The PDK used here is IHP SG13G2 with a modified .lib file: the timing, capacitance and power values were changed, while the .lef, .gds and wire RC files are unchanged. All results below are for the modified .lib, and differ from what the original PDK gives.

File: src/rtl/machv_uart_pkg.sv
// Shared types and defaults for the UART transmit arbiter.
package machv_uart_pkg;

    typedef enum logic [1:0] {
        IDLE = 2'd0,
        SEND = 2'd1,
        NEXT = 2'd2
    } state_t;

    localparam int DEF_NUM_REQ      = 2;
    localparam int DEF_LOCK_TIMEOUT = 1000000;

    // A timeout of one still needs a one-bit counter register.
    function automatic int cnt_width(input int t);
        return (t > 1) ? $clog2(t) : 1;
    endfunction

endpackage

File: src/rtl/uart_tx_arbiter_if.sv
// Requester-side and UART-core-side signals of the transmit arbiter.
// The slave modport is the arbiter's view; master is the surrounding system.
interface uart_tx_arbiter_if
    import machv_uart_pkg::*;
#(
    parameter int NUM_REQ = DEF_NUM_REQ
);

    logic [NUM_REQ-1:0]   REQ_VALID;
    logic [8*NUM_REQ-1:0] REQ_DATA;
    logic [NUM_REQ-1:0]   REQ_LAST;
    logic [NUM_REQ-1:0]   REQ_READY;
    logic [7:0]           TX_DATA;
    logic                 TX_STB;
    logic                 TX_ACK;
    logic [NUM_REQ-1:0]   GRANT;
    logic                 BUSY;
    logic                 TIMEOUT;

    modport slave (
        input  REQ_VALID, REQ_DATA, REQ_LAST, TX_ACK,
        output REQ_READY, TX_DATA, TX_STB, GRANT, BUSY, TIMEOUT
    );

    modport master (
        output REQ_VALID, REQ_DATA, REQ_LAST, TX_ACK,
        input  REQ_READY, TX_DATA, TX_STB, GRANT, BUSY, TIMEOUT
    );

endinterface

File: src/rtl/machv_rr_pick.sv
// Combinational round-robin picker: the first asserted request found when
// scanning upward from i_start, wrapping modulo N.
module machv_rr_pick #(
    parameter int N  = 2,
    parameter int IW = (N > 1) ? $clog2(N) : 1
) (
    input  logic [N-1:0]  i_req,
    input  logic [IW-1:0] i_start,
    output logic [N-1:0]  o_grant,
    output logic          o_valid
);

    logic [IW-1:0] w_idx;

    // Scan every position once from the start index and keep the first hit.
    always_comb begin
        o_grant = '0;
        o_valid = 1'b0;
        w_idx   = '0;
        for (int k = 0; k < N; k++) begin
            w_idx = IW'((int'(i_start) + k) % N);
            if (!o_valid && i_req[w_idx]) begin
                o_grant[w_idx] = 1'b1;
                o_valid        = 1'b1;
            end
        end
    end

endmodule

File: src/rtl/uart_tx_arbiter.sv
// Arbitrates several byte requesters onto one UART transmit core.
// A message (bytes up to the one flagged LAST) keeps the grant locked to its
// owner; an owner that goes quiet for LOCK_TIMEOUT cycles loses the grant.
module uart_tx_arbiter
    import machv_uart_pkg::*;
#(
    parameter int NUM_REQ      = DEF_NUM_REQ,
    parameter int LOCK_TIMEOUT = DEF_LOCK_TIMEOUT
) (
    input logic              CLK,
    input logic              RESET,
    uart_tx_arbiter_if.slave bus
);

    localparam int              IW      = $clog2(NUM_REQ);
    localparam int              CNTW    = cnt_width(LOCK_TIMEOUT);
    localparam logic [CNTW-1:0] CNT_MAX = CNTW'(LOCK_TIMEOUT - 1);

    state_t               r_state;
    state_t               w_next_state;
    logic [IW-1:0]        r_owner;
    logic [IW-1:0]        r_last_owner;
    logic [IW-1:0]        w_start;
    logic [IW-1:0]        w_pick_idx;
    logic [IW-1:0]        w_sel_idx;
    logic [NUM_REQ-1:0]   w_pick_oh;
    logic [NUM_REQ-1:0]   w_owner_oh;
    logic [NUM_REQ-1:0]   w_ready;
    logic                 w_pick_valid;
    logic                 w_xfer;
    logic                 w_ack_done;
    logic                 w_expire;
    logic                 w_sel_last;
    logic                 r_locked;
    logic                 r_tx_stb;
    logic                 r_timeout;
    logic [7:0]           r_tx_data;
    logic [7:0]           w_sel_data;
    logic [CNTW-1:0]      r_cnt;

    assign w_start    = (r_last_owner == IW'(NUM_REQ - 1)) ? '0 : r_last_owner + IW'(1);
    assign w_owner_oh = {{(NUM_REQ-1){1'b0}}, 1'b1} << r_owner;

    machv_rr_pick #(
        .N  (NUM_REQ),
        .IW (IW)
    ) u_pick (
        .i_req   (bus.REQ_VALID),
        .i_start (w_start),
        .o_grant (w_pick_oh),
        .o_valid (w_pick_valid)
    );

    // Convert the one-hot winner into an index for owner bookkeeping.
    always_comb begin
        w_pick_idx = '0;
        for (int i = 0; i < NUM_REQ; i++) begin
            if (w_pick_oh[i]) begin
                w_pick_idx = IW'(i);
            end
        end
    end

    // Select the byte and LAST flag of whichever requester is being served.
    always_comb begin
        w_sel_data = '0;
        w_sel_last = 1'b0;
        for (int i = 0; i < NUM_REQ; i++) begin
            if (w_sel_idx == IW'(i)) begin
                w_sel_data = bus.REQ_DATA[8*i +: 8];
                w_sel_last = bus.REQ_LAST[i];
            end
        end
    end

    // State register; reset parks the arbiter in IDLE immediately.
    always_ff @(posedge CLK or posedge RESET) begin
        if (RESET) begin
            r_state <= IDLE;
        end else begin
            r_state <= w_next_state;
        end
    end

    // Next-state and handshake decode; a transfer in NEXT beats counter expiry.
    always_comb begin
        w_next_state = r_state;
        w_ready      = '0;
        w_sel_idx    = w_pick_idx;
        w_xfer       = 1'b0;
        w_ack_done   = 1'b0;
        w_expire     = 1'b0;
        case (r_state)
            IDLE: begin
                w_ready   = w_pick_oh;
                w_sel_idx = w_pick_idx;
                if (w_pick_valid) begin
                    w_xfer       = 1'b1;
                    w_next_state = SEND;
                end
            end
            SEND: begin
                if (bus.TX_ACK) begin
                    w_ack_done   = 1'b1;
                    w_next_state = r_locked ? NEXT : IDLE;
                end
            end
            NEXT: begin
                w_ready   = w_owner_oh;
                w_sel_idx = r_owner;
                if (bus.REQ_VALID[r_owner]) begin
                    w_xfer       = 1'b1;
                    w_next_state = SEND;
                end else if (r_cnt == CNT_MAX) begin
                    w_expire     = 1'b1;
                    w_next_state = IDLE;
                end
            end
            default: begin
                w_next_state = IDLE;
            end
        endcase
    end

    // Datapath: capture accepted bytes, track ownership, lock and idle counter.
    always_ff @(posedge CLK or posedge RESET) begin
        if (RESET) begin
            r_tx_data    <= 8'h00;
            r_tx_stb     <= 1'b0;
            r_owner      <= '0;
            r_last_owner <= IW'(NUM_REQ - 1);
            r_locked     <= 1'b0;
            r_cnt        <= '0;
            r_timeout    <= 1'b0;
        end else begin
            r_timeout <= w_expire;
            if (w_xfer) begin
                r_tx_data <= w_sel_data;
                r_tx_stb  <= 1'b1;
                r_owner   <= w_sel_idx;
                r_locked  <= !w_sel_last;
            end
            if (w_ack_done) begin
                r_tx_stb <= 1'b0;
                r_cnt    <= '0;
                if (!r_locked) begin
                    r_last_owner <= r_owner;
                end
            end
            if (w_expire) begin
                r_last_owner <= r_owner;
                r_locked     <= 1'b0;
                r_cnt        <= '0;
            end else if (r_state == NEXT && !w_xfer) begin
                r_cnt <= r_cnt + CNTW'(1);
            end
        end
    end

    assign bus.REQ_READY = w_ready;
    assign bus.TX_DATA   = r_tx_data;
    assign bus.TX_STB    = r_tx_stb;
    assign bus.GRANT     = (r_state != IDLE) ? w_owner_oh : '0;
    assign bus.BUSY      = (r_state != IDLE);
    assign bus.TIMEOUT   = r_timeout;

endmodule

File: src/flat_wrapper.sv
// flat-port wrapper written by rule: the top's interface ports become plain ports
module uart_tx_arbiter_flat import machv_uart_pkg::*;
#(
    parameter int NUM_REQ      = DEF_NUM_REQ,
    parameter int LOCK_TIMEOUT = DEF_LOCK_TIMEOUT
)
  (CLK, RESET, bus_REQ_VALID, bus_REQ_DATA, bus_REQ_LAST, bus_TX_ACK, bus_REQ_READY, bus_TX_DATA, bus_TX_STB, bus_GRANT, bus_BUSY, bus_TIMEOUT);
  uart_tx_arbiter_if #(.NUM_REQ(NUM_REQ)) bus_i ();
  input logic CLK;
  input logic RESET;
  input wire logic [$bits(bus_i.REQ_VALID)-1:0] bus_REQ_VALID;
  input wire logic [$bits(bus_i.REQ_DATA)-1:0] bus_REQ_DATA;
  input wire logic [$bits(bus_i.REQ_LAST)-1:0] bus_REQ_LAST;
  input wire logic [$bits(bus_i.TX_ACK)-1:0] bus_TX_ACK;
  output wire logic [$bits(bus_i.REQ_READY)-1:0] bus_REQ_READY;
  output wire logic [$bits(bus_i.TX_DATA)-1:0] bus_TX_DATA;
  output wire logic [$bits(bus_i.TX_STB)-1:0] bus_TX_STB;
  output wire logic [$bits(bus_i.GRANT)-1:0] bus_GRANT;
  output wire logic [$bits(bus_i.BUSY)-1:0] bus_BUSY;
  output wire logic [$bits(bus_i.TIMEOUT)-1:0] bus_TIMEOUT;
  assign bus_i.REQ_VALID = bus_REQ_VALID;
  assign bus_i.REQ_DATA = bus_REQ_DATA;
  assign bus_i.REQ_LAST = bus_REQ_LAST;
  assign bus_i.TX_ACK = bus_TX_ACK;
  assign bus_REQ_READY = bus_i.REQ_READY;
  assign bus_TX_DATA = bus_i.TX_DATA;
  assign bus_TX_STB = bus_i.TX_STB;
  assign bus_GRANT = bus_i.GRANT;
  assign bus_BUSY = bus_i.BUSY;
  assign bus_TIMEOUT = bus_i.TIMEOUT;
  uart_tx_arbiter #(.NUM_REQ(NUM_REQ), .LOCK_TIMEOUT(LOCK_TIMEOUT)) u_core (.CLK(CLK), .RESET(RESET), .bus(bus_i));
endmodule
File: config.mk
export PLATFORM = ihp-sg13g2
export DESIGN_NAME = uart_tx_arbiter_flat
export DESIGN_NICKNAME = d
export VERILOG_FILES = /design/src/rtl/machv_uart_pkg.sv /design/src/rtl/uart_tx_arbiter_if.sv /design/src/rtl/machv_rr_pick.sv /design/src/rtl/uart_tx_arbiter.sv /design/src/flat_wrapper.sv
export SDC_FILE = /design/constraint.sdc
export NUM_CORES = 1
export LEC_CHECK = 0
export ABC_AREA = 1
export BUFFER_PORTS_ARGS = -buffer_cell sg13g2_buf_2
export CAP_MARGIN = 20
export CELL_PAD_IN_SITES_DETAIL_PLACEMENT = 1
export CELL_PAD_IN_SITES_GLOBAL_PLACEMENT = 1
export CORE_UTILIZATION = 43
export CTS_CLUSTER_DIAMETER = 50
export CTS_CLUSTER_SIZE = 8
export DETAILED_ROUTE_END_ITERATION = 7
export GPL_ROUTABILITY_DRIVEN = 0
export LIB_FILES = /design/modified/sg13g2_stdcell_typ_1p20V_25C.lib
export PLACE_DENSITY_LB_ADDON = 0.1
export SLEW_MARGIN = 20
export SYNTH_ARGS = -nofsm -noshare
export SYNTH_HDL_FRONTEND = slang
export SYNTH_SLANG_ARGS = --single-unit
File: constraint.sdc
create_clock -name CLK -period 1.2 [get_ports CLK]
set_input_delay 0.12 -clock CLK [delete_from_list [all_inputs] [get_ports CLK]]
set_output_delay 0.12 -clock CLK [all_outputs]
set_load 0.005 [all_outputs]
File: ihp-sg13g2_excerpts/config.mk
# From ihp-sg13g2/config.mk (excerpt)
# A value set with ?= is a default, which the design's own settings replace.
export DONT_USE_CELLS += \
sg13g2_lgcp_1 \
sg13g2_sighold \
sg13g2_slgcp_1 \
sg13g2_dfrbp_2
export CORE_MARGIN ?= 17.5
export PLACE_DENSITY ?= 0.65
export MIN_ROUTING_LAYER    ?= Metal2
export MAX_ROUTING_LAYER    ?= Metal5
File: ihp-sg13g2_excerpts/tech.lef
# From ihp-sg13g2/lef/sg13g2_tech.lef (excerpt)
LAYER Metal1
  TYPE ROUTING ;
  DIRECTION HORIZONTAL ;
  PITCH 0.42 ;
  WIDTH 0.16 ;
END Metal1
LAYER Metal2
  TYPE ROUTING ;
  DIRECTION VERTICAL ;
  PITCH 0.48 ;
  WIDTH 0.20 ;
END Metal2
LAYER Metal3
  TYPE ROUTING ;
  DIRECTION HORIZONTAL ;
  PITCH 0.42 ;
  WIDTH 0.20 ;
END Metal3
LAYER Metal4
  TYPE ROUTING ;
  DIRECTION VERTICAL ;
  PITCH 0.48 ;
  WIDTH 0.20 ;
END Metal4
LAYER Metal5
  TYPE ROUTING ;
  DIRECTION HORIZONTAL ;
  PITCH 0.42 ;
  WIDTH 0.20 ;
END Metal5
# From ihp-sg13g2/lef/sg13g2_stdcell.lef (excerpt)
SITE CoreSite
  CLASS CORE ;
  SIZE 0.48 BY 3.78 ;
END CoreSite
File: ihp-sg13g2_excerpts/setRC.tcl
# From ihp-sg13g2/setRC.tcl (excerpt)
# kohm/um and pF/um, for estimates until the routed wires are extracted.
set_layer_rc -layer Metal2 -resistance 2.53519E-03 -capacitance 1.69121E-04
set_layer_rc -layer Metal3 -resistance 1.54329E-03 -capacitance 1.82832E-04
set_layer_rc -layer Metal4 -resistance 6.31424E-04 -capacitance 1.66454E-04
set_layer_rc -layer Metal5 -resistance 6.84051E-04 -capacitance 8.57431E-05
set_wire_rc -signal -resistance 2.07259E-03 -capacitance 1.73072E-04
set_wire_rc -clock -resistance 2.48603E-03 -capacitance 1.44812E-04
File: ihp-sg13g2_excerpts/modified/cells.lib
/* modified .lib: these are not the original PDK's values */
/* Excerpt of the modified library that the flow read. It holds, for a selection of cell families,
   the type with the most total area after synthesis of run 1. It also covers part of the worst
   setup path after layout of run 1. Delay tables are given for some arcs of that path, cut to the
   rows and columns near its slews and loads. Where several tables fit an arc's edges, the slowest
   sets its delay; tables that set no delay on this path are left out. Further tables are examples,
   with their first few index points only. Everything else is left out. */
/* /design/modified/sg13g2_stdcell_typ_1p20V_25C.lib (modified) */
library (sg13g2_stdcell_typ_1p20V_25C) {
  delay_model : table_lookup;
  capacitive_load_unit (1,pf);
  leakage_power_unit : "1pW";
  time_unit : "1ns";
  voltage_unit : "1V";
  input_threshold_pct_fall : 50;
  input_threshold_pct_rise : 50;
  nom_voltage : 1.2;
  output_threshold_pct_fall : 50;
  output_threshold_pct_rise : 50;
  slew_lower_threshold_pct_fall : 20;
  slew_lower_threshold_pct_rise : 20;
  slew_upper_threshold_pct_fall : 80;
  slew_upper_threshold_pct_rise : 80;
  power_lut_template (POWER_7x7ds1) {
    variable_1 : input_transition_time;
    variable_2 : total_output_net_capacitance;
  }
  lu_table_template (TIMING_DELAY_7x7ds1) {
    variable_1 : input_net_transition;
    variable_2 : total_output_net_capacitance;
  }
  power_lut_template (passive_POWER_7x1ds1) {
    variable_1 : input_transition_time;
  }
  cell (sg13g2_a21oi_2) {
    area : 14.5152;
    pin (Y) {
      direction : "output";
      function : "!((A1*A2)+B1)";
      max_capacitance : 0.6;
      timing () {
        related_pin : "B1";
        timing_sense : negative_unate;
        timing_type : combinational;
        when : "(A1 * !A2)";
        cell_fall (TIMING_DELAY_7x7ds1) {
          index_1 ("0.0186, 0.0966, 0.174");
          index_2 ("0.001, 0.0468");
          values ( \
            "0.0230467, 0.0849963", \
            "0.0453818, 0.137986", \
            "0.057263, 0.177539" \
          );
        }
      }
    }
    pin (A1) {
      direction : "input";
      capacitance : 0.00494108;
      rise_capacitance : 0.00489439;
      fall_capacitance : 0.00498777;
    }
    pin (A2) {
      direction : "input";
      capacitance : 0.00516824;
      rise_capacitance : 0.00524566;
      fall_capacitance : 0.00509082;
    }
    pin (B1) {
      direction : "input";
      capacitance : 0.00479409;
      rise_capacitance : 0.0049144;
      fall_capacitance : 0.00467378;
    }
  }
  cell (sg13g2_a22oi_1) {
    area : 10.8486;
    cell_leakage_power : 94.4282;
    pin (Y) {
      direction : "output";
      function : "!((A1*A2)+(B1*B2))";
      max_capacitance : 0.3;
    }
    pin (A1) {
      direction : "input";
      capacitance : 0.00263807;
      rise_capacitance : 0.00261848;
      fall_capacitance : 0.00265765;
    }
    pin (A2) {
      direction : "input";
      capacitance : 0.00263134;
      rise_capacitance : 0.002675;
      fall_capacitance : 0.00258768;
    }
    pin (B1) {
      direction : "input";
      capacitance : 0.00258219;
      rise_capacitance : 0.00269879;
      fall_capacitance : 0.0024656;
    }
    pin (B2) {
      direction : "input";
      capacitance : 0.00256308;
      rise_capacitance : 0.00261697;
      fall_capacitance : 0.0025092;
    }
  }
  cell (sg13g2_and3_1) {
    area : 12.7008;
    cell_leakage_power : 146.662;
    pin (X) {
      direction : "output";
      function : "(A*B*C)";
      max_capacitance : 0.3;
      timing () {
        related_pin : "A";
        timing_sense : positive_unate;
        timing_type : combinational;
        cell_rise (TIMING_DELAY_7x7ds1) {
          index_1 ("0.0966, 0.174");
          index_2 ("0.001, 0.0234");
          values ( \
            "0.116832, 0.189905", \
            "0.139055, 0.213602" \
          );
        }
      }
    }
    pin (A) {
      direction : "input";
      capacitance : 0.00192715;
      rise_capacitance : 0.00192174;
      fall_capacitance : 0.00193255;
    }
    pin (B) {
      direction : "input";
      capacitance : 0.00191095;
      rise_capacitance : 0.00194296;
      fall_capacitance : 0.00187894;
    }
    pin (C) {
      direction : "input";
      capacitance : 0.00191708;
      rise_capacitance : 0.00195822;
      fall_capacitance : 0.00187595;
    }
  }
  cell (sg13g2_buf_2) {
    area : 9.072;
    pin (X) {
      direction : "output";
      function : "A";
      max_capacitance : 0.6;
      timing () {
        related_pin : "A";
        timing_sense : positive_unate;
        timing_type : combinational;
        cell_fall (TIMING_DELAY_7x7ds1) {
          index_1 ("0.0186, 0.0966");
          index_2 ("0.001, 0.0468, 0.078");
          values ( \
            "0.0628791, 0.126245, 0.162437", \
            "0.100249, 0.164953, 0.201233" \
          );
        }
      }
    }
    pin (A) {
      direction : "input";
      capacitance : 0.00227876;
      rise_capacitance : 0.00231681;
      fall_capacitance : 0.0022407;
    }
  }
  cell (sg13g2_buf_8) {
    area : 23.5872;
    cell_leakage_power : 484.883;
    pin (X) {
      direction : "output";
      function : "A";
      max_capacitance : 2.4;
    }
    pin (A) {
      direction : "input";
      capacitance : 0.00745223;
      rise_capacitance : 0.0075767;
      fall_capacitance : 0.00732777;
    }
  }
  cell (sg13g2_dfrbpq_1) {
    area : 48.9888;
    cell_leakage_power : 587.093;
    pin (Q) {
      direction : "output";
      function : "IQ";
      max_capacitance : 0.3;
      timing () {
        related_pin : "CLK";
        timing_sense : non_unate;
        timing_type : rising_edge;
        cell_rise (TIMING_DELAY_7x7ds1) {
          index_1 ("0.0186, 0.0966, 0.174");
          index_2 ("0.001, 0.0234");
          values ( \
            "0.107855, 0.152874", \
            "0.133779, 0.179194", \
            "0.151491, 0.196822" \
          );
        }
      }
    }
    pin (CLK) {
      direction : "input";
      capacitance : 0.00268659;
      rise_capacitance : 0.00288027;
      fall_capacitance : 0.00246063;
      internal_power () {
        rise_power (passive_POWER_7x1ds1) {
          index_1 ("0.0186, 0.0966, 0.174");
          values ( \
            "0.0101631, 0.00980766, 0.00983195" \
          );
        }
      }
    }
    pin (D) {
      direction : "input";
      capacitance : 0.00137703;
      rise_capacitance : 0.00136724;
      fall_capacitance : 0.00138683;
    }
    pin (RESET_B) {
      direction : "input";
      capacitance : 0.00493406;
      rise_capacitance : 0.00494369;
      fall_capacitance : 0.00492603;
    }
    ff (IQ,IQN) {
      clear : "RESET_B'";
      clocked_on : "CLK";
      next_state : "D";
    }
  }
  cell (sg13g2_inv_1) {
    area : 5.4432;
    cell_leakage_power : 54.1828;
    pin (Y) {
      direction : "output";
      function : "!(A)";
      max_capacitance : 0.3;
      timing () {
        related_pin : "A";
        timing_sense : negative_unate;
        timing_type : combinational;
        cell_fall (TIMING_DELAY_7x7ds1) {
          index_1 ("0.0186, 0.0966");
          index_2 ("0.001, 0.0234, 0.039");
          values ( \
            "0.0139187, 0.0505037, 0.0746256", \
            "0.0277789, 0.082495, 0.108837" \
          );
        }
      }
      internal_power () {
        related_pin : "A";
        rise_power (POWER_7x7ds1) {
          index_1 ("0.0186, 0.0966");
          index_2 ("0.001, 0.0234, 0.039");
          values ( \
            "0.00179168, 0.00230399, 0.00229694", \
            "0.00179115, 0.0020188, 0.00210926" \
          );
        }
      }
    }
    pin (A) {
      direction : "input";
      capacitance : 0.00309685;
      rise_capacitance : 0.00315274;
      fall_capacitance : 0.00304097;
    }
  }
  cell (sg13g2_nor2_1) {
    area : 7.2576;
    cell_leakage_power : 62.1926;
    pin (Y) {
      direction : "output";
      function : "!(A+B)";
      max_capacitance : 0.3;
      internal_power () {
        related_pin : "B";
        rise_power (POWER_7x7ds1) {
          index_1 ("0.0186, 0.0966");
          index_2 ("0.001, 0.0234, 0.039");
          values ( \
            "0.00163174, 0.00193694, 0.00193878", \
            "0.00157081, 0.00175191, 0.00177786" \
          );
        }
      }
    }
    pin (A) {
      direction : "input";
      capacitance : 0.00234132;
      rise_capacitance : 0.00231938;
      fall_capacitance : 0.00236327;
    }
    pin (B) {
      direction : "input";
      capacitance : 0.00224768;
      rise_capacitance : 0.00230443;
      fall_capacitance : 0.00219091;
    }
  }
  cell (sg13g2_nor4_1) {
    area : 10.8864;
    pin (Y) {
      direction : "output";
      function : "!(A+B+C+D)";
      max_capacitance : 0.3;
      timing () {
        related_pin : "C";
        timing_sense : negative_unate;
        timing_type : combinational;
        cell_rise (TIMING_DELAY_7x7ds1) {
          index_1 ("0.0186, 0.0966, 0.174");
          index_2 ("0.001, 0.0234");
          values ( \
            "0.0673657, 0.251538", \
            "0.0838805, 0.269367", \
            "0.0955974, 0.286259" \
          );
        }
      }
    }
    pin (A) {
      direction : "input";
      capacitance : 0.0022998;
      rise_capacitance : 0.00227335;
      fall_capacitance : 0.00232624;
    }
    pin (B) {
      direction : "input";
      capacitance : 0.00231231;
      rise_capacitance : 0.00230528;
      fall_capacitance : 0.00231933;
    }
    pin (C) {
      direction : "input";
      capacitance : 0.00228869;
      rise_capacitance : 0.00229935;
      fall_capacitance : 0.00227803;
    }
    pin (D) {
      direction : "input";
      capacitance : 0.00218109;
      rise_capacitance : 0.00225183;
      fall_capacitance : 0.00211036;
    }
  }
  cell (sg13g2_o21ai_1) {
    area : 9.072;
    cell_leakage_power : 88.648;
    pin (Y) {
      direction : "output";
      function : "!((A1+A2)*B1)";
      max_capacitance : 0.3;
      timing () {
        related_pin : "A1";
        timing_sense : negative_unate;
        timing_type : combinational;
        cell_rise (TIMING_DELAY_7x7ds1) {
          index_1 ("0.0186, 0.0966");
          index_2 ("0.001, 0.0234");
          values ( \
            "0.0755309, 0.252699", \
            "0.107744, 0.289316" \
          );
        }
      }
    }
    pin (A1) {
      direction : "input";
      capacitance : 0.00306811;
      rise_capacitance : 0.0031524;
      fall_capacitance : 0.00298382;
    }
    pin (A2) {
      direction : "input";
      capacitance : 0.00303995;
      rise_capacitance : 0.00321006;
      fall_capacitance : 0.00286983;
    }
    pin (B1) {
      direction : "input";
      capacitance : 0.00292076;
      rise_capacitance : 0.00300265;
      fall_capacitance : 0.00283887;
    }
  }
  cell (sg13g2_xnor2_1) {
    area : 14.5152;
    cell_leakage_power : 149.971;
    pin (Y) {
      direction : "output";
      function : "!(A^B)";
      max_capacitance : 0.3;
      timing () {
        related_pin : "A";
        timing_sense : non_unate;
        timing_type : combinational;
        cell_rise (TIMING_DELAY_7x7ds1) {
          index_1 ("0.0186, 0.0966, 0.174");
          index_2 ("0.001, 0.0234");
          values ( \
            "0.0375333, 0.128626", \
            "0.0565371, 0.150822", \
            "0.0683426, 0.169993" \
          );
        }
      }
    }
    pin (A) {
      direction : "input";
      capacitance : 0.00466609;
      rise_capacitance : 0.00469363;
      fall_capacitance : 0.00463854;
    }
    pin (B) {
      direction : "input";
      capacitance : 0.0042233;
      rise_capacitance : 0.00424098;
      fall_capacitance : 0.00420562;
    }
  }
}
# results with the modified .lib
# Word level (Yosys, flattened, before mapping)
# Index checks and enable logic that the tools add are counted.
# Widths: inputs -> output; s select.
dict set report totals {
  input_bits 23
  regBits 35
  output_inout_bits 15
  word_cells 85
}
dict set report op_classes {
  n_lt_le_gt_ge 5
  n_bitwise 1
  n_reduce_logical 15
  mux 45
  add_sub_neg 3
  eq_ne 7
  shift 1
}
# cell n
set ops {}
lappend ops {{$mux 20} 3}
lappend ops {{$mux 1} 28}
lappend ops {{$add 20x1->20 const B} 1}
lappend ops {{$eq 20x20->1 const B} 1}
lappend ops {{$mux 2} 8}
lappend ops {{$mux 8} 1}
lappend ops {{$reduce_bool 2->1} 4}
lappend ops {{$lt 1x2->1 const B} 3}
lappend ops {{$pmux 2 s3} 1}
lappend ops {{$logic_and 1x1->1} 4}
lappend ops {{$ne 2x2->1 const B} 2}
lappend ops {{$pmux 2 s2} 1}
lappend ops {{$logic_not 1->1} 3}
lappend ops {{$ne 3x1->1 const B} 1}
lappend ops {{$reduce_and 3->1} 1}
lappend ops {{$reduce_bool 3->1} 1}
lappend ops {{$add 1x1->1 const B} 2}
lappend ops {{$demux 1 s1} 2}
lappend ops {{$eq 2x1->1 const B} 1}
lappend ops {{$eq 2x2->1 const B} 1}
lappend ops {{$ge 1x1->1 const B} 2}
lappend ops {{$logic_not 2->1} 1}
lappend ops {{$ne 2x1->1 const B} 1}
lappend ops {{$or 2x2->2} 1}
lappend ops {{3 further kinds} 3}

# Depth between registers and ports, before layout
# Gate-level depths: netlist of run 1.
dict set report logic_depth {
  ltp_word 15
  ltp_mapped 17
}

# Modules after synthesis
# Synthesis of run 1 repeated with hierarchy kept, for this count alone.
dict set report hier_totals {
  hier_cells 262
  area_unflattened_um2 3622.8
}
# mod cells_per_inst area_each_um2 instances
set by_module_without_submodules {}
lappend by_module_without_submodules {uart_tx_arbiter 253 3541.1 1}
lappend by_module_without_submodules {machv_rr_pick 9 81.6 1}

# Worst setup path before layout of run 1
# No wires, ideal clock.
dict set report synth_timing {
  path_kind {register -> register}
  startpoint {register u_core.r_cnt[0]}
  endpoint {register u_core.r_cnt[18]}
  t_required_ns 1.120
  period_less_slack_ns 0.900
  path_buffers 0
  slack_ns 0.300
  t_arrival_ns 0.820
  path_stages_with_launch 17
  path_cell_list {dfrbpq_1 > inv_4 > nor2_2 > inv_2 > nor4_2 > inv_2 > nor4_2 > inv_2 > nor4_2 > inv_2 > nor4_2 > inv_2 > nor4_2 > inv_1 > nor2_1 > nor2_1 > nor2_1}
}
dict set report synth_via {
  elab_chain_len 5
  elab_cells_between_ends 8
  classes_between {1 x add/sub; 1 x eq/ne; 5 x mux; 1 x reduce/logical}
}
# element line_no
set synth_rtl {}
lappend synth_rtl {{start: declaration} uart_tx_arbiter.sv:39} ;# logic [CNTW-1:0] r_cnt;
lappend synth_rtl {{start signal: assignment} uart_tx_arbiter.sv:155} ;# r_cnt <= r_cnt + CNTW'(1);
lappend synth_rtl {{parallel branches: the longest is 5 deep, another holds $add 20x1->20} n/a}
# Several ways; the timed one is not identified.
# A chain may end at the register's enable or synchronous reset.

# Cells and area after synthesis of run 1, for the excerpt's cell types
# lib_cell n area_um2
set synth_cell_usage {}
lappend synth_cell_usage {dfrbpq_1 35 1714.6}
lappend synth_cell_usage {inv_1 68 370.1}
lappend synth_cell_usage {nor2_1 46 333.8}
lappend synth_cell_usage {a22oi_1 14 151.9}
lappend synth_cell_usage {a21oi_2 9 130.6}
lappend synth_cell_usage {nor4_1 3 32.7}
lappend synth_cell_usage {xnor2_1 2 29.0}
lappend synth_cell_usage {and3_1 2 25.4}
lappend synth_cell_usage {buf_8 1 23.6}
lappend synth_cell_usage {buf_2 1 9.1}
lappend synth_cell_usage {o21ai_1 1 9.1}
lappend synth_cell_usage {{other types (11)} 87 898.1}
lappend synth_cell_usage {total 269 3728.1}

# Slew, load and delay along the final worst setup path of run 1
# Extracted parasitics: loads include the wires, and delays are computed at the effective capacitance, not at the whole load.
dict set report layout_launch {
  path_kind {register -> register}
  launch_clk_at_ns 0.2303
}
# lib_cell pins edge_in_out input_wire_delay_ns input_slew_ns output_load_pF cell_delay_ns t_out_ns
set layout_path_arcs {}
lappend layout_path_arcs {dfrbpq_1 {CLK -> Q} {rise -> rise} 0.0000 0.0417 0.0064 0.1265 0.3568}
lappend layout_path_arcs {inv_1 {A -> Y} {rise -> fall} 0.0000 0.0253 0.0110 0.0320 0.3888}
lappend layout_path_arcs {nor2_1 {A -> Y} {fall -> rise} 0.0001 0.0280 0.0071 0.0556 0.4445}
lappend layout_path_arcs {inv_1 {A -> Y} {rise -> fall} 0.0000 0.0512 0.0028 0.0233 0.4678}
lappend layout_path_arcs {nor4_1 {C -> Y} {fall -> rise} 0.0000 0.0148 0.0050 0.0994 0.5673}
lappend layout_path_arcs {and3_1 {A -> X} {rise -> rise} 0.0001 0.0980 0.0045 0.1285 0.6959}
lappend layout_path_arcs {inv_1 {A -> Y} {rise -> fall} 0.0000 0.0367 0.0093 0.0322 0.7281}
lappend layout_path_arcs {nor2_2 {B -> Y} {fall -> rise} 0.0001 0.0259 0.0050 0.0313 0.7595}
lappend layout_path_arcs {nor2_2 {B -> Y} {rise -> fall} 0.0000 0.0269 0.0088 0.0222 0.7817}
lappend layout_path_arcs {nor3_2 {C -> Y} {fall -> rise} 0.0001 0.0191 0.0074 0.0522 0.8339}
lappend layout_path_arcs {inv_1 {A -> Y} {rise -> fall} 0.0000 0.0564 0.0051 0.0290 0.8629}
lappend layout_path_arcs {nor2_2 {B -> Y} {fall -> rise} 0.0000 0.0198 0.0233 0.0684 0.9314}
lappend layout_path_arcs {inv_4 {A -> Y} {rise -> fall} 0.0004 0.0757 0.0222 0.0317 0.9634}
lappend layout_path_arcs {buf_2 {A -> X} {fall -> fall} 0.0004 0.0222 0.0416 0.1205 1.0843}
lappend layout_path_arcs {nor3_1 {C -> Y} {fall -> rise} 0.0002 0.0779 0.0078 0.0940 1.1785}
lappend layout_path_arcs {a21oi_2 {B1 -> Y} {rise -> fall} 0.0001 0.0948 0.0020 0.0468 1.2254}
dict set report layout_path_end {
  t_arrival_ns 1.2254
  t_required_ns 1.3474
  slack_ns 0.1221
}

# results with the modified .lib
==> reports/qor.csv, run 1 <==
stage,metric,value,unit
run_status,status,"complete, no violations",
clock_tree,# hold bufs at CTS,0,
power_and_ir_drop,VDD IR-drop max,13.5,mV
setup_path,worst-path cell chain,inv_1 > nor2_1 > inv_1 > nor4_1 > and3_1 > inv_1 > nor2_2 > nor2_2 > nor3_2 > inv_1 > nor2_2 > inv_4 > buf_2 > nor3_1 > a21oi_2,
sta,clk_skew,0.00592,ns
setup_path,Worst Path Arrival,1.23,ns
power_and_ir_drop,total power,0.00359,W
setup_path,buffers and inverters on the worst path,6,
final_layout,final instance area,4280,um2
die,Initial Utilization,44.4,%
die,Top Ports,38,
final_layout,share of cells above drive strength 1,26.4,%
sta,unrepaired setup endpoints after global routing,false,
power_and_ir_drop,cell internal pwr,0.00255,W
sta,period utilization,89.8,%
global_route,Total GRT Usage,6.54,%
sta,setup violators final,0,
power_and_ir_drop,Reg power frac,53.9,%
clock_tree,latest clock arrival within the worst-skew pair,0.23,ns
clock_tree,register clock-pin slew on the reported worst setup and hold paths,0.04,ns
detailed_routing,total routed wirelength,7020,um
sta,max-fanout violation count,0,
power_and_ir_drop,P_sw,0.00104,W
synthesis,post-synth top area share,46.0,%
synthesis,syn_nets,292,
clock_tree,Num CTS Buffers,9,
setup_path,slowest CP cell,dfrbpq_1,
power_and_ir_drop,pwr dens,838,nW/um2
die,DIE AREA,16400,um2
power_and_ir_drop,Gate power share,30.3,%
global_route,total gr overflow,0,
power_and_ir_drop,Switching Fraction,29.0,%
sta,Worst-Margin Slew,0.233,ns
detailed_routing,Via-to-Cell Ratio,5.33,
clock_tree,TritonCTS clock tree,built,
synthesis,Synth Warn #,1,
die,Rows,24,
flow_run,max_cap viols,0,
setup_path,Critical Path Fanout Max,8,
synthesis,Avg Inst Size Synth,13.9,um2
synthesis,register bit total from synthesis,35,
detailed_routing,Vias,1758,
global_route,initial antenna violation count,0,
power_and_ir_drop,clock share of power,15.8,%
synthesis,post-synthesis sequential area ratio,46.0,%
setup_path,Crit path largest cell delay,0.13,ns
sta,final critical-path required period,1.08,ns
placed_design,I/O Buffers,37,
setup_path,Setup CP Type,flip-flop to flip-flop,
global_route,vias in the first global route,1967,
synthesis,Post-Syn Area,3730,um2
power_and_ir_drop,Leakage Power,183,nW
synthesis,synth unique cells,22,
clock_tree,clk buf depth,2,
sta,Hold Fails Final Rpt,0,
worst_hold_path,worst hold path class,input pin to flip-flop,
placed_design,dpl cell area,4120,um2
setup_path,Setup crit end kind,flip-flop,
clock_tree,CTS root buffer,buf_4,
global_route,pin count of the biggest net entering global routing,9,
setup_path,critical path required time,1.35,ns
detailed_routing,Routed Antenna Nets,0,
die,core area,8400,um2
die,die width,128,um
synthesis,"area leader, netlist",dfrbpq_1,
detailed_routing,Wirelength per Cell,21.3,um
sta,final setup TNS,0,ns
detailed_routing,first drt pass iteration count,4,
synthesis,top post-synthesis cells by area,"dfrbpq_1 46%, inv_1 9.9%, nor2_1 9.0%, nor2b_1 4.9%, nor3_1 4.6%",
setup_path,CP dominant cell by count,inv_1,
global_route,first-pass GRT wire length,11600,um
detailed_routing,DRT iter0 DRCs,79,
final_layout,fillers,623,
die,Tap Count,0,
setup_path,CP Launch Type,flip-flop,
placed_design,dpl hpwl,5550,um
sta,Slew HR,90.7,%
detailed_routing,DRC violations left,0,
clock_tree,htree depth,3,
clock_tree,clk sinks,35,
final_layout,fin nets,350,
die,die height,128,um
sta,Peak Freq,0.928,GHz
sta,worst hold slack,0.0664,ns
final_layout,area grow syn2layout,14.9,%
synthesis,Cells after Synth,269,
final_layout,Antenna Cells,0,
sta,Slew Limit Fails,0,
setup_path,Top delay family on crit path,simple AND/OR/NAND/NOR gates,
per-stage QoR:
step / std cells / utilization (%) / setup WS, ns
final: 330 / 51.0 / 0.122
after global routing: 330 / 51.0 / 0.00858
after CTS: 330 / 50.9 / 0.0705
after detailed placement: 316 / 49.1 / 0.0801
after global placement: 316 / 49.1 / 0.131
after floorplan: 269 / - / 0.300
final cells by class:
class,count,area (um2),area share (%)
flip-flops and latches,35,1710,40.0
multi-input cells,152,1520,35.4
inverters,78,450,10.5
repair buffers,51,445,10.4
clock buffers,9,131,3.05
clock inverters,5,27.2,0.635
logic make-up (layout without fill, tap and decap cells):
group	Yosys count	count (layout)	synth area share, %
compound gates	41	41	12.1
flops	35	35	46.0
buf+inv	82	143	13.3
xor+xnor	3	3	1.17
simple gates	108	108	27.4
repair_timing:
item / 4_1_cts / 5_1_grt
setup buffers: 0 / 0
resized for setup: 0 / 1
endpoints found under the hold margin: 0 / 0
endpoints found under the setup margin: 0 / 3
final timing paths:
check                           cells after the start             start                    end  slack (ns)
min in group asynchronous                           2             RESET  u_core.bus.TX_DATA[0]        0.13
worst max-delay path                               15  u_core.r_cnt[18]  u_core.bus.TX_DATA[6]        0.12
worst max register to register                     15  u_core.r_cnt[18]  u_core.bus.TX_DATA[6]        0.12
worst min register to register                      2  u_core.r_cnt[16]       u_core.r_cnt[16]        0.20
worst min-delay path                                4        bus_TX_ACK      u_core.r_state[0]        0.07
max in group asynchronous                           4             RESET       u_core.r_cnt[10]        0.75
cells in the mapped netlist:
library cell / instances
a21o_1: 1
and3_1: 2
nor4_1: 3
nor2_2: 9
buf_2: 1
nor2_1: 46
a21oi_1: 16
inv_2: 8
nor3_2: 3
nor2b_1: 20
nor3_1: 19
dfrbpq_1: 35
a21oi_2: 9
buf_1: 2
buf_8: 1
inv_1: 68
xor2_1: 1
nor4_2: 6
xnor2_1: 2
o21ai_1: 1
inv_4: 2
a22oi_1: 14
layout by cell type, fill, tap and decap left out, types with 10 or more instances in the layout:
cell type  instances
inv_1             73
nor2_1            46
buf_2             41
dfrbpq_1          35
nor2b_1           20
nor3_1            19
a21oi_1           16
a22oi_1           14
buf_1             10
worst register-to-register path, delay by kind of cell, from the launching register on:
kind	cells	stage delay, ns
simple gates	8	0.55
buf+inv	6	0.26
flops	1	0.13
compound gates	1	0.05
routing by layer:
layer	part of all wire, %	track usage [%]	routed length (um)	vias to the layer above
Metal1	-	-	-	983
Metal4	0.86	0	60	0
Metal3	42	9.69	2980	10
Metal2	57	17.4	3980	765
Metal5	0	0	0	-
registers in the layout, summed over array words and instances (netlist names):
| name | flops |
|---|---|
| u_core.bus.TIMEOUT | 1 |
| u_core.bus.TX_DATA | 8 |
| u_core.bus.TX_STB | 1 |
| u_core.r_cnt | 20 |
| u_core.r_last_owner | 1 |
| u_core.r_locked | 1 |
| u_core.r_owner | 1 |
| u_core.r_state | 2 |
power groups by stage:
stage / Clock, W / Sequential, W / Combinational, W
after floorplan: 0 / 0.00193 / 0.000714
after global placement: 0 / 0.00195 / 0.00108
after detailed placement: 0 / 0.00195 / 0.00112
after CTS: 0.000584 / 0.00194 / 0.00112
after global routing: 0.000637 / 0.00196 / 0.00126
final: 0.000567 / 0.00193 / 0.00109
No activity file was read; power rests on OpenSTA's default activity.
==> run 2, diff against run 1 <==
BUFFER_PORTS_ARGS = -buffer_cell sg13g2_buf_1   (was -buffer_cell sg13g2_buf_2)
# results with the modified .lib
==> run 2 against run 1 <==
First-iteration DRC count rose by 18%. Register-to-register slack barely moved. Combinational power decreased by 6%. Global-route usage hardly changed. Clock skew barely moved. Fmax is 1.1% higher. Clock-buffer cell count unchanged. Wire length rose by 1.5%. Power shrank 1.5%. Clock power rose by 0.7%. Via count grew 0.85%. Critical endpoint unchanged.
==> reports/qor.csv, run 2 (synthesized netlist as in run 1, its figures left out) <==
stage,metric,value,unit,change
final_layout,max FFs per register,20,,unchanged
final_layout,fin nets,351,,was 350
global_route,initial antenna violation count,0,,unchanged
clock_tree,htree depth,3,,unchanged
power_and_ir_drop,Switching Fraction,29.6,%,was 29.0%
clock_tree,clk buf depth,2,,unchanged
die,DIE AREA,16400,um2,unchanged
sta,Slew HR,90.3,%,was 90.7%
detailed_routing,DRT iter0 DRCs,93,,was 79
power_and_ir_drop,Gate power share,29.2,%,was 30.3%
final_layout,final instance area,4220,um2,was 4280 um2
detailed_routing,Metal3 wire len,3020,um,was 2980 um
sta,Worst-Margin Slew,0.244,ns,was 0.233 ns
setup_path,worst-path cell chain,inv_4 > nor2_2 > inv_2 > nor4_2 > inv_2 > nor2_2 > inv_1 > nor2_2 > nor2_2 > nor3_2 > inv_1 > nor2_2 > inv_4 > buf_2 > nor3_1 > a21oi_2,,was inv_1 > nor2_1 > inv_1 > nor4_1 > and3_1 > inv_1 > nor2_2 > nor2_2 > nor3_2 > inv_1 > nor2_2 > inv_4 > buf_2 > nor3_1 > a21oi_2
sta,period utilization,88.9,%,was 89.8%
die,die height,128,um,unchanged
final_layout,Top reg by flops,u_core.r_cnt,,unchanged
power_and_ir_drop,Reg power frac,54.7,%,was 53.9%
sta,final setup TNS,0,ns,unchanged
detailed_routing,first drt pass iteration count,4,,unchanged
global_route,vias in the first global route,1972,,was 1967
power_and_ir_drop,Leakage Power,185,nW,was 183 nW
setup_path,Critical Path Fanout Max,8,,unchanged
placed_design,dpl hpwl,5800,um,was 5550 um
sta,setup violators final,0,,unchanged
clock_tree,Num CTS Buffers,9,,unchanged
final_layout,"most common cell after layout, fill and taps aside",inv_1,,unchanged
final_layout,Layout Cells excl Fill,331,,was 330
setup_path,critical path required time,1.34,ns,was 1.35 ns
clock_tree,CTS root buffer,buf_4,,unchanged
clock_tree,# hold bufs at CTS,0,,unchanged
detailed_routing,Vias,1773,,was 1758
placed_design,dpl cell area,4060,um2,was 4120 um2
placed_design,placed cells,317,,was 316
global_route,total gr overflow,0,,unchanged
final_layout,fillers,626,,was 623
global_route,pin count of the biggest net entering global routing,9,,unchanged
die,die width,128,um,unchanged
run_status,status,"complete, no violations",,unchanged
detailed_routing,DRC violations left,0,,unchanged
final_layout,Antenna Cells,0,,unchanged
final_layout,area occupied by multi-input gates,1520,um2,unchanged
setup_path,Setup CP Type,flip-flop to flip-flop,,unchanged
die,core area,8400,um2,unchanged
final_layout,sequential cell area,1710,um2,unchanged
flow_run,max_cap viols,0,,unchanged
detailed_routing,Via-to-Cell Ratio,5.36,,was 5.33
clock_tree,TritonCTS clock tree,built,,unchanged
clock_tree,latest clock arrival within the worst-skew pair,0.23,ns,about the same
setup_path,flop2flop setup slack,0.13,ns,was 0.12 ns
setup_path,Worst Path Arrival,1.21,ns,was 1.23 ns
setup_path,CP dominant cell by count,nor2_2,,was inv_1
die,Tap Count,0,,unchanged
setup_path,Setup crit end kind,flip-flop,,unchanged
final_layout,most frequent cells in the layout,"73 x inv_1, 48 x buf_1, 46 x nor2_1, 35 x dfrbpq_1, 20 x nor2b_1",,"was 73 x inv_1, 46 x nor2_1, 41 x buf_2, 35 x dfrbpq_1, 20 x nor2b_1"
die,Initial Utilization,44.4,%,unchanged
die,Rows,24,,unchanged
detailed_routing,Metal4 wire len,41,um,was 60 um
sta,Slew Limit Fails,0,,unchanged
detailed_routing,Routed Antenna Nets,0,,unchanged
detailed_routing,Wirelength per Cell,21.5,um,was 21.3 um
detailed_routing,Highest Signal Layer,Metal4,,unchanged
power_and_ir_drop,VDD IR-drop max,8.19,mV,was 13.5 mV
power_and_ir_drop,cell internal pwr,0.00249,W,was 0.00255 W
clock_tree,clk sinks,35,,unchanged
sta,clk_skew,0.00587,ns,was 0.00592 ns
final_layout,area grow syn2layout,13.3,%,was 14.9%
setup_path,CP Launch Type,flip-flop,,unchanged
detailed_routing,total routed wirelength,7120,um,was 7020 um
setup_path,Crit path largest cell delay,0.15,ns,was 0.13 ns
power_and_ir_drop,P_sw,0.00105,W,was 0.00104 W
die,Top Ports,38,,unchanged
placed_design,I/O Buffers,37,,unchanged
power_and_ir_drop,pwr dens,838,nW/um2,about the same
worst_hold_path,worst hold path class,input pin to flip-flop,,unchanged
sta,Hold Fails Final Rpt,0,,unchanged
sta,max-fanout violation count,0,,unchanged
sta,unrepaired setup endpoints after global routing,false,,unchanged
global_route,Total GRT Usage,6.58,%,was 6.54%
detailed_routing,wl on Metal2,4060,um,was 3980 um
setup_path,slowest CP cell,dfrbpq_1,,unchanged
power_and_ir_drop,clock share of power,16.1,%,was 15.8%
global_route,first-pass GRT wire length,11800,um,was 11600 um
sta,Peak Freq,0.938,GHz,was 0.928 GHz
sta,final critical-path required period,1.07,ns,was 1.08 ns
final_layout,share of cells above drive strength 1,15.1,%,was 26.4%
clock_tree,register clock-pin slew on the reported worst setup and hold paths,0.04,ns,about the same
-- run 2: changes by cell type in the layout (fill, tap and decap cells not counted), sizes merged --
cell,previous run,this run
buf,60,61
-- run 2: power groups by stage --
stage / Clock, W / Combinational, W / Sequential (W)
after global placement: 0 / 0.00101 / 0.00195
after detailed placement: 0 / 0.00106 / 0.00195
after floorplan: 0 / 0.000714 / 0.00193
after CTS: 0.000592 / 0.00106 / 0.00194
final: 0.000571 / 0.00103 / 0.00193
after global routing: 0.000642 / 0.00120 / 0.00196
-- run 2: path summary, 6_finish.rpt --
path	startpoint	to	cells past startpoint
hold / removal	bus_TX_ACK	u_core.r_state[0]	4
setup / recovery	u_core.r_cnt[0]	u_core.bus.TX_DATA[6]	16
min in group asynchronous	RESET	u_core.r_cnt[15]	2
hold reg to reg	u_core.r_cnt[19]	u_core.r_cnt[19]	2
setup reg to reg	u_core.r_cnt[0]	u_core.bus.TX_DATA[6]	16
max in group asynchronous	RESET	u_core.bus.TX_DATA[7]	4
-- run 2: critical path: cells and delay by family (launching register included) --
family / cells / cell delay, ns
AO/OA/AOI/OAI: 1 / 0.05
buffers and inverters: 7 / 0.32
flip-flops: 1 / 0.15
AND/OR/NAND/NOR: 8 / 0.46
-- run 2: final cells by class --
class	count	area share [%]
clock inverter	5	0.644
inverter	78	10.7
sequential	35	40.6
timing repair buffer	52	9.11
clock buffer	9	3.09
multi-input combinational	152	35.9
-- run 2: stage by stage --
stage	setup WS, ns	utilization (%)	hold slack [ns]	total power, W
2_1_floorplan	0.300	-	0.186	0.00264
5_1_grt	0.0167	50.3	0.0610	0.00380
6_report	0.133	50.3	0.0744	0.00354
3_5_place_dp	0.0762	48.4	0.195	0.00301
4_1_cts	0.0718	50.2	0.0682	0.00359
3_3_place_gp	0.125	48.4	0.194	0.00296
-- run 2: per-layer routing --
layer,GRT usage [%],vias up
Metal5,0,-
Metal2,17.6,774
Metal1,-,991
Metal4,0,0
Metal3,9.69,8
-- run 2: repair_timing --
action | CTS | global route
setup endpoints to repair | 0 | 3
setup buffers | 0 | 0
resized for setup | 0 | 1
==> run 3, diff against run 2 <==
CORE_MARGIN = 30   (was not set)
# results with the modified .lib
==> run 3 against run 2 <==
Non-clock buffer count up 1. Setup slack worse by 0.00094 ns. Clock-buffer cell count unchanged. Register-to-register slack about the same. Sequential share of layout area down 0.16 points. Hold slack better by 0.0089 ns. Utilization up 0.19 points. Via count up 1.9%. Sequential cell count unchanged. Clock skew down 0.0019 ns. Fmax about the same. Critical path depth down 1. Critical path type unchanged.
==> reports/qor.csv, run 3 (synthesized netlist as in run 1, its figures left out) <==
stage,metric,value,unit,change
setup_path,Worst Path Arrival,1.21,ns,about the same
sta,period utilization,89.0,%,was 88.9%
final_layout,most frequent cells in the layout,"73 x inv_1, 51 x buf_1, 46 x nor2_1, 35 x dfrbpq_1, 20 x nor2b_1",,"was 73 x inv_1, 48 x buf_1, 46 x nor2_1, 35 x dfrbpq_1, 20 x nor2b_1"
setup_path,Setup CP Type,flip-flop to flip-flop,,unchanged
final_layout,share of cells above drive strength 1,14.8,%,was 15.1%
detailed_routing,DRC violations left,0,,unchanged
setup_path,Critical Path Fanout Max,8,,unchanged
detailed_routing,Vias,1807,,was 1773
placed_design,I/O Buffers,37,,unchanged
final_layout,sequential cell area,1710,um2,unchanged
setup_path,CP Launch Type,flip-flop,,unchanged
setup_path,flop2flop setup slack,0.13,ns,about the same
sta,final setup TNS,0,ns,unchanged
power_and_ir_drop,Gate power share,30.0,%,was 29.2%
clock_tree,# hold bufs at CTS,0,,unchanged
setup_path,R2R depth,15,,was 16
clock_tree,"Setup Fix Bufs, Post-CTS",0,,unchanged
global_route,pin count of the biggest net entering global routing,9,,unchanged
power_and_ir_drop,Leakage Power,182,nW,was 185 nW
global_route,vias in the first global route,2000,,was 1972
die,Top Ports,38,,unchanged
final_layout,fillers,635,,was 626
power_and_ir_drop,P_sw,0.00105,W,about the same
sta,Slew Limit Fails,0,,unchanged
final_layout,Antenna Cells,0,,unchanged
die,die height,153,um,was 128 um
die,Rows,24,,unchanged
clock_tree,TritonCTS clock tree,built,,unchanged
die,Tap Count,0,,unchanged
setup_path,Reg-to-Reg End,u_core.bus.TX_DATA[2],,was u_core.bus.TX_DATA[6]
die,core area,8400,um2,unchanged
final_layout,max FFs per register,20,,unchanged
die,die width,153,um,was 128 um
sta,Slew HR,90.2,%,was 90.3%
power_and_ir_drop,Reg power frac,54.5,%,was 54.7%
placed_design,placed cells,318,,was 317
setup_path,launching point of the worst reg2reg path,u_core.r_cnt[18],,was u_core.r_cnt[0]
sta,unrepaired setup endpoints after global routing,false,,unchanged
flow_run,max_cap viols,0,,unchanged
sta,setup violators final,0,,unchanged
die,DIE AREA,23400,um2,was 16400 um2
sta,Worst-Margin Slew,0.245,ns,was 0.244 ns
global_route,initial antenna violation count,0,,unchanged
final_layout,Top reg by flops,u_core.r_cnt,,unchanged
die,Initial Utilization,44.4,%,unchanged
sta,worst hold slack,0.0833,ns,was 0.0744 ns
clock_tree,latest clock arrival within the worst-skew pair,0.22,ns,was 0.23 ns
clock_tree,CTS root buffer,buf_4,,unchanged
sta,Hold Fails Final Rpt,0,,unchanged
placed_design,dpl hpwl,6010,um,was 5800 um
final_layout,Layout Cells excl Fill,332,,was 331
final_layout,"most common cell after layout, fill and taps aside",inv_1,,unchanged
global_route,Total GRT Usage,4.44,%,was 6.58%
worst_hold_path,worst hold path class,input pin to flip-flop,,unchanged
power_and_ir_drop,Switching Fraction,29.4,%,was 29.6%
final_layout,fin nets,352,,was 351
setup_path,Setup crit end kind,flip-flop,,unchanged
global_route,total gr overflow,0,,unchanged
sta,clk_skew,0.00393,ns,was 0.00587 ns
final_layout,area occupied by multi-input gates,1520,um2,about the same
sta,max-fanout violation count,0,,unchanged
global_route,first-pass GRT wire length,11800,um,about the same
clock_tree,clk sinks,35,,unchanged
power_and_ir_drop,pwr dens,839,nW/um2,was 838 nW/um2
detailed_routing,Wirelength per Cell,22.0,um,was 21.5 um
detailed_routing,Routed Antenna Nets,0,,unchanged
power_and_ir_drop,cell internal pwr,0.00251,W,was 0.00249 W
clock_tree,clk buf depth,2,,unchanged
clock_tree,register clock-pin slew on the reported worst setup and hold paths,0.04,ns,about the same
clock_tree,Num CTS Buffers,9,,unchanged
sta,final critical-path required period,1.07,ns,about the same
clock_tree,CTS resizes,0,,unchanged
power_and_ir_drop,VDD IR-drop max,4.59,mV,was 8.19 mV
power_and_ir_drop,clock share of power,15.5,%,was 16.1%
setup_path,critical path endpoint,u_core.bus.TX_DATA[2],,was u_core.bus.TX_DATA[6]
setup_path,Worst Setup SP,u_core.r_cnt[18],,was u_core.r_cnt[0]
setup_path,critical path required time,1.34,ns,about the same
final_layout,area grow syn2layout,13.7,%,was 13.3%
clock_tree,htree depth,3,,unchanged
detailed_routing,first drt pass iteration count,3,,was 4
detailed_routing,Via-to-Cell Ratio,5.44,,was 5.36
sta,Peak Freq,0.937,GHz,was 0.938 GHz
detailed_routing,total routed wirelength,7320,um,was 7120 um
run_status,status,"complete, no violations",,unchanged
detailed_routing,DRT iter0 DRCs,68,,was 93
run 3: cell types whose count changed in the layout (fill, tap and decap cells not counted), sizes merged:
cell  before  now
buf       61   62
run 3: how the worst min path moves through the flow:
| stage | startpoint | to | slack (ns) | depth (start not counted) |
|---|---|---|---|---|
| after CTS | bus_TX_ACK | u_core.r_state[0] | 0.07 | 4 |
| after global placement | u_core.r_cnt[16] | u_core.r_cnt[16] | 0.19 | 2 |
| after global routing | bus_TX_ACK | u_core.r_state[0] | 0.07 | 4 |
| after detailed placement | u_core.r_cnt[16] | u_core.r_cnt[16] | 0.20 | 2 |
| after floorplan | u_core.r_cnt[16] | u_core.r_cnt[16] | 0.19 | 2 |
| final | bus_TX_ACK | u_core.r_state[0] | 0.08 | 4 |
run 3: layer usage:
metal	share of wire (%)	up-vias	wire (um)	GRT usage, %
Metal1	-	987	-	-
Metal2	52	816	3820	10.2
Metal3	47	4	3470	7.78
Metal4	0.31	0	23	0
Metal5	0	-	0	0
run 3: power by group through the flow:
stage	registers [W]	logic (W)	clock network, W
final	0.00194	0.00107	0.000550
after detailed placement	0.00196	0.00108	0
after CTS	0.00195	0.00108	0.000571
after floorplan	0.00193	0.000714	0
after global placement	0.00195	0.00105	0
after global routing	0.00196	0.00124	0.000619
run 3: final cells by class:
class                   instances  share of cell area (%)
flip-flops and latches         35                    40.4
multi-input cells             152                    35.9
inverters                      78                    10.6
repair buffers                 53                    9.29
clock buffers                   9                    3.08
clock inverters                 5                   0.642
run 3: through the flow:
stage | utilization [%] | cell area (um2) | setup slack, ns | total power, W
floorplan | - | 3730 | 0.300 | 0.00264
finish | 50.5 | 4240 | 0.132 | 0.00356
detailed placement | 48.4 | 4070 | 0.109 | 0.00304
global placement | 48.4 | 4070 | 0.158 | 0.00301
CTS | 50.3 | 4230 | 0.0985 | 0.00360
global route | 50.5 | 4240 | 0.00539 | 0.00382
run 3: worst max-delay path: stages (launching register included):
cell and delay (ns):
dfrbpq_1 0.13, inv_1 0.04, nor2_1 0.06, inv_1 0.02, nor4_1 0.09, and3_1 0.13
inv_1 0.03, nor2_2 0.03, nor2_2 0.03, nor3_2 0.05, inv_1 0.03, nor2_2 0.07
inv_4 0.04, buf_1 0.09, nor3_1 0.09, a21oi_2 0.05
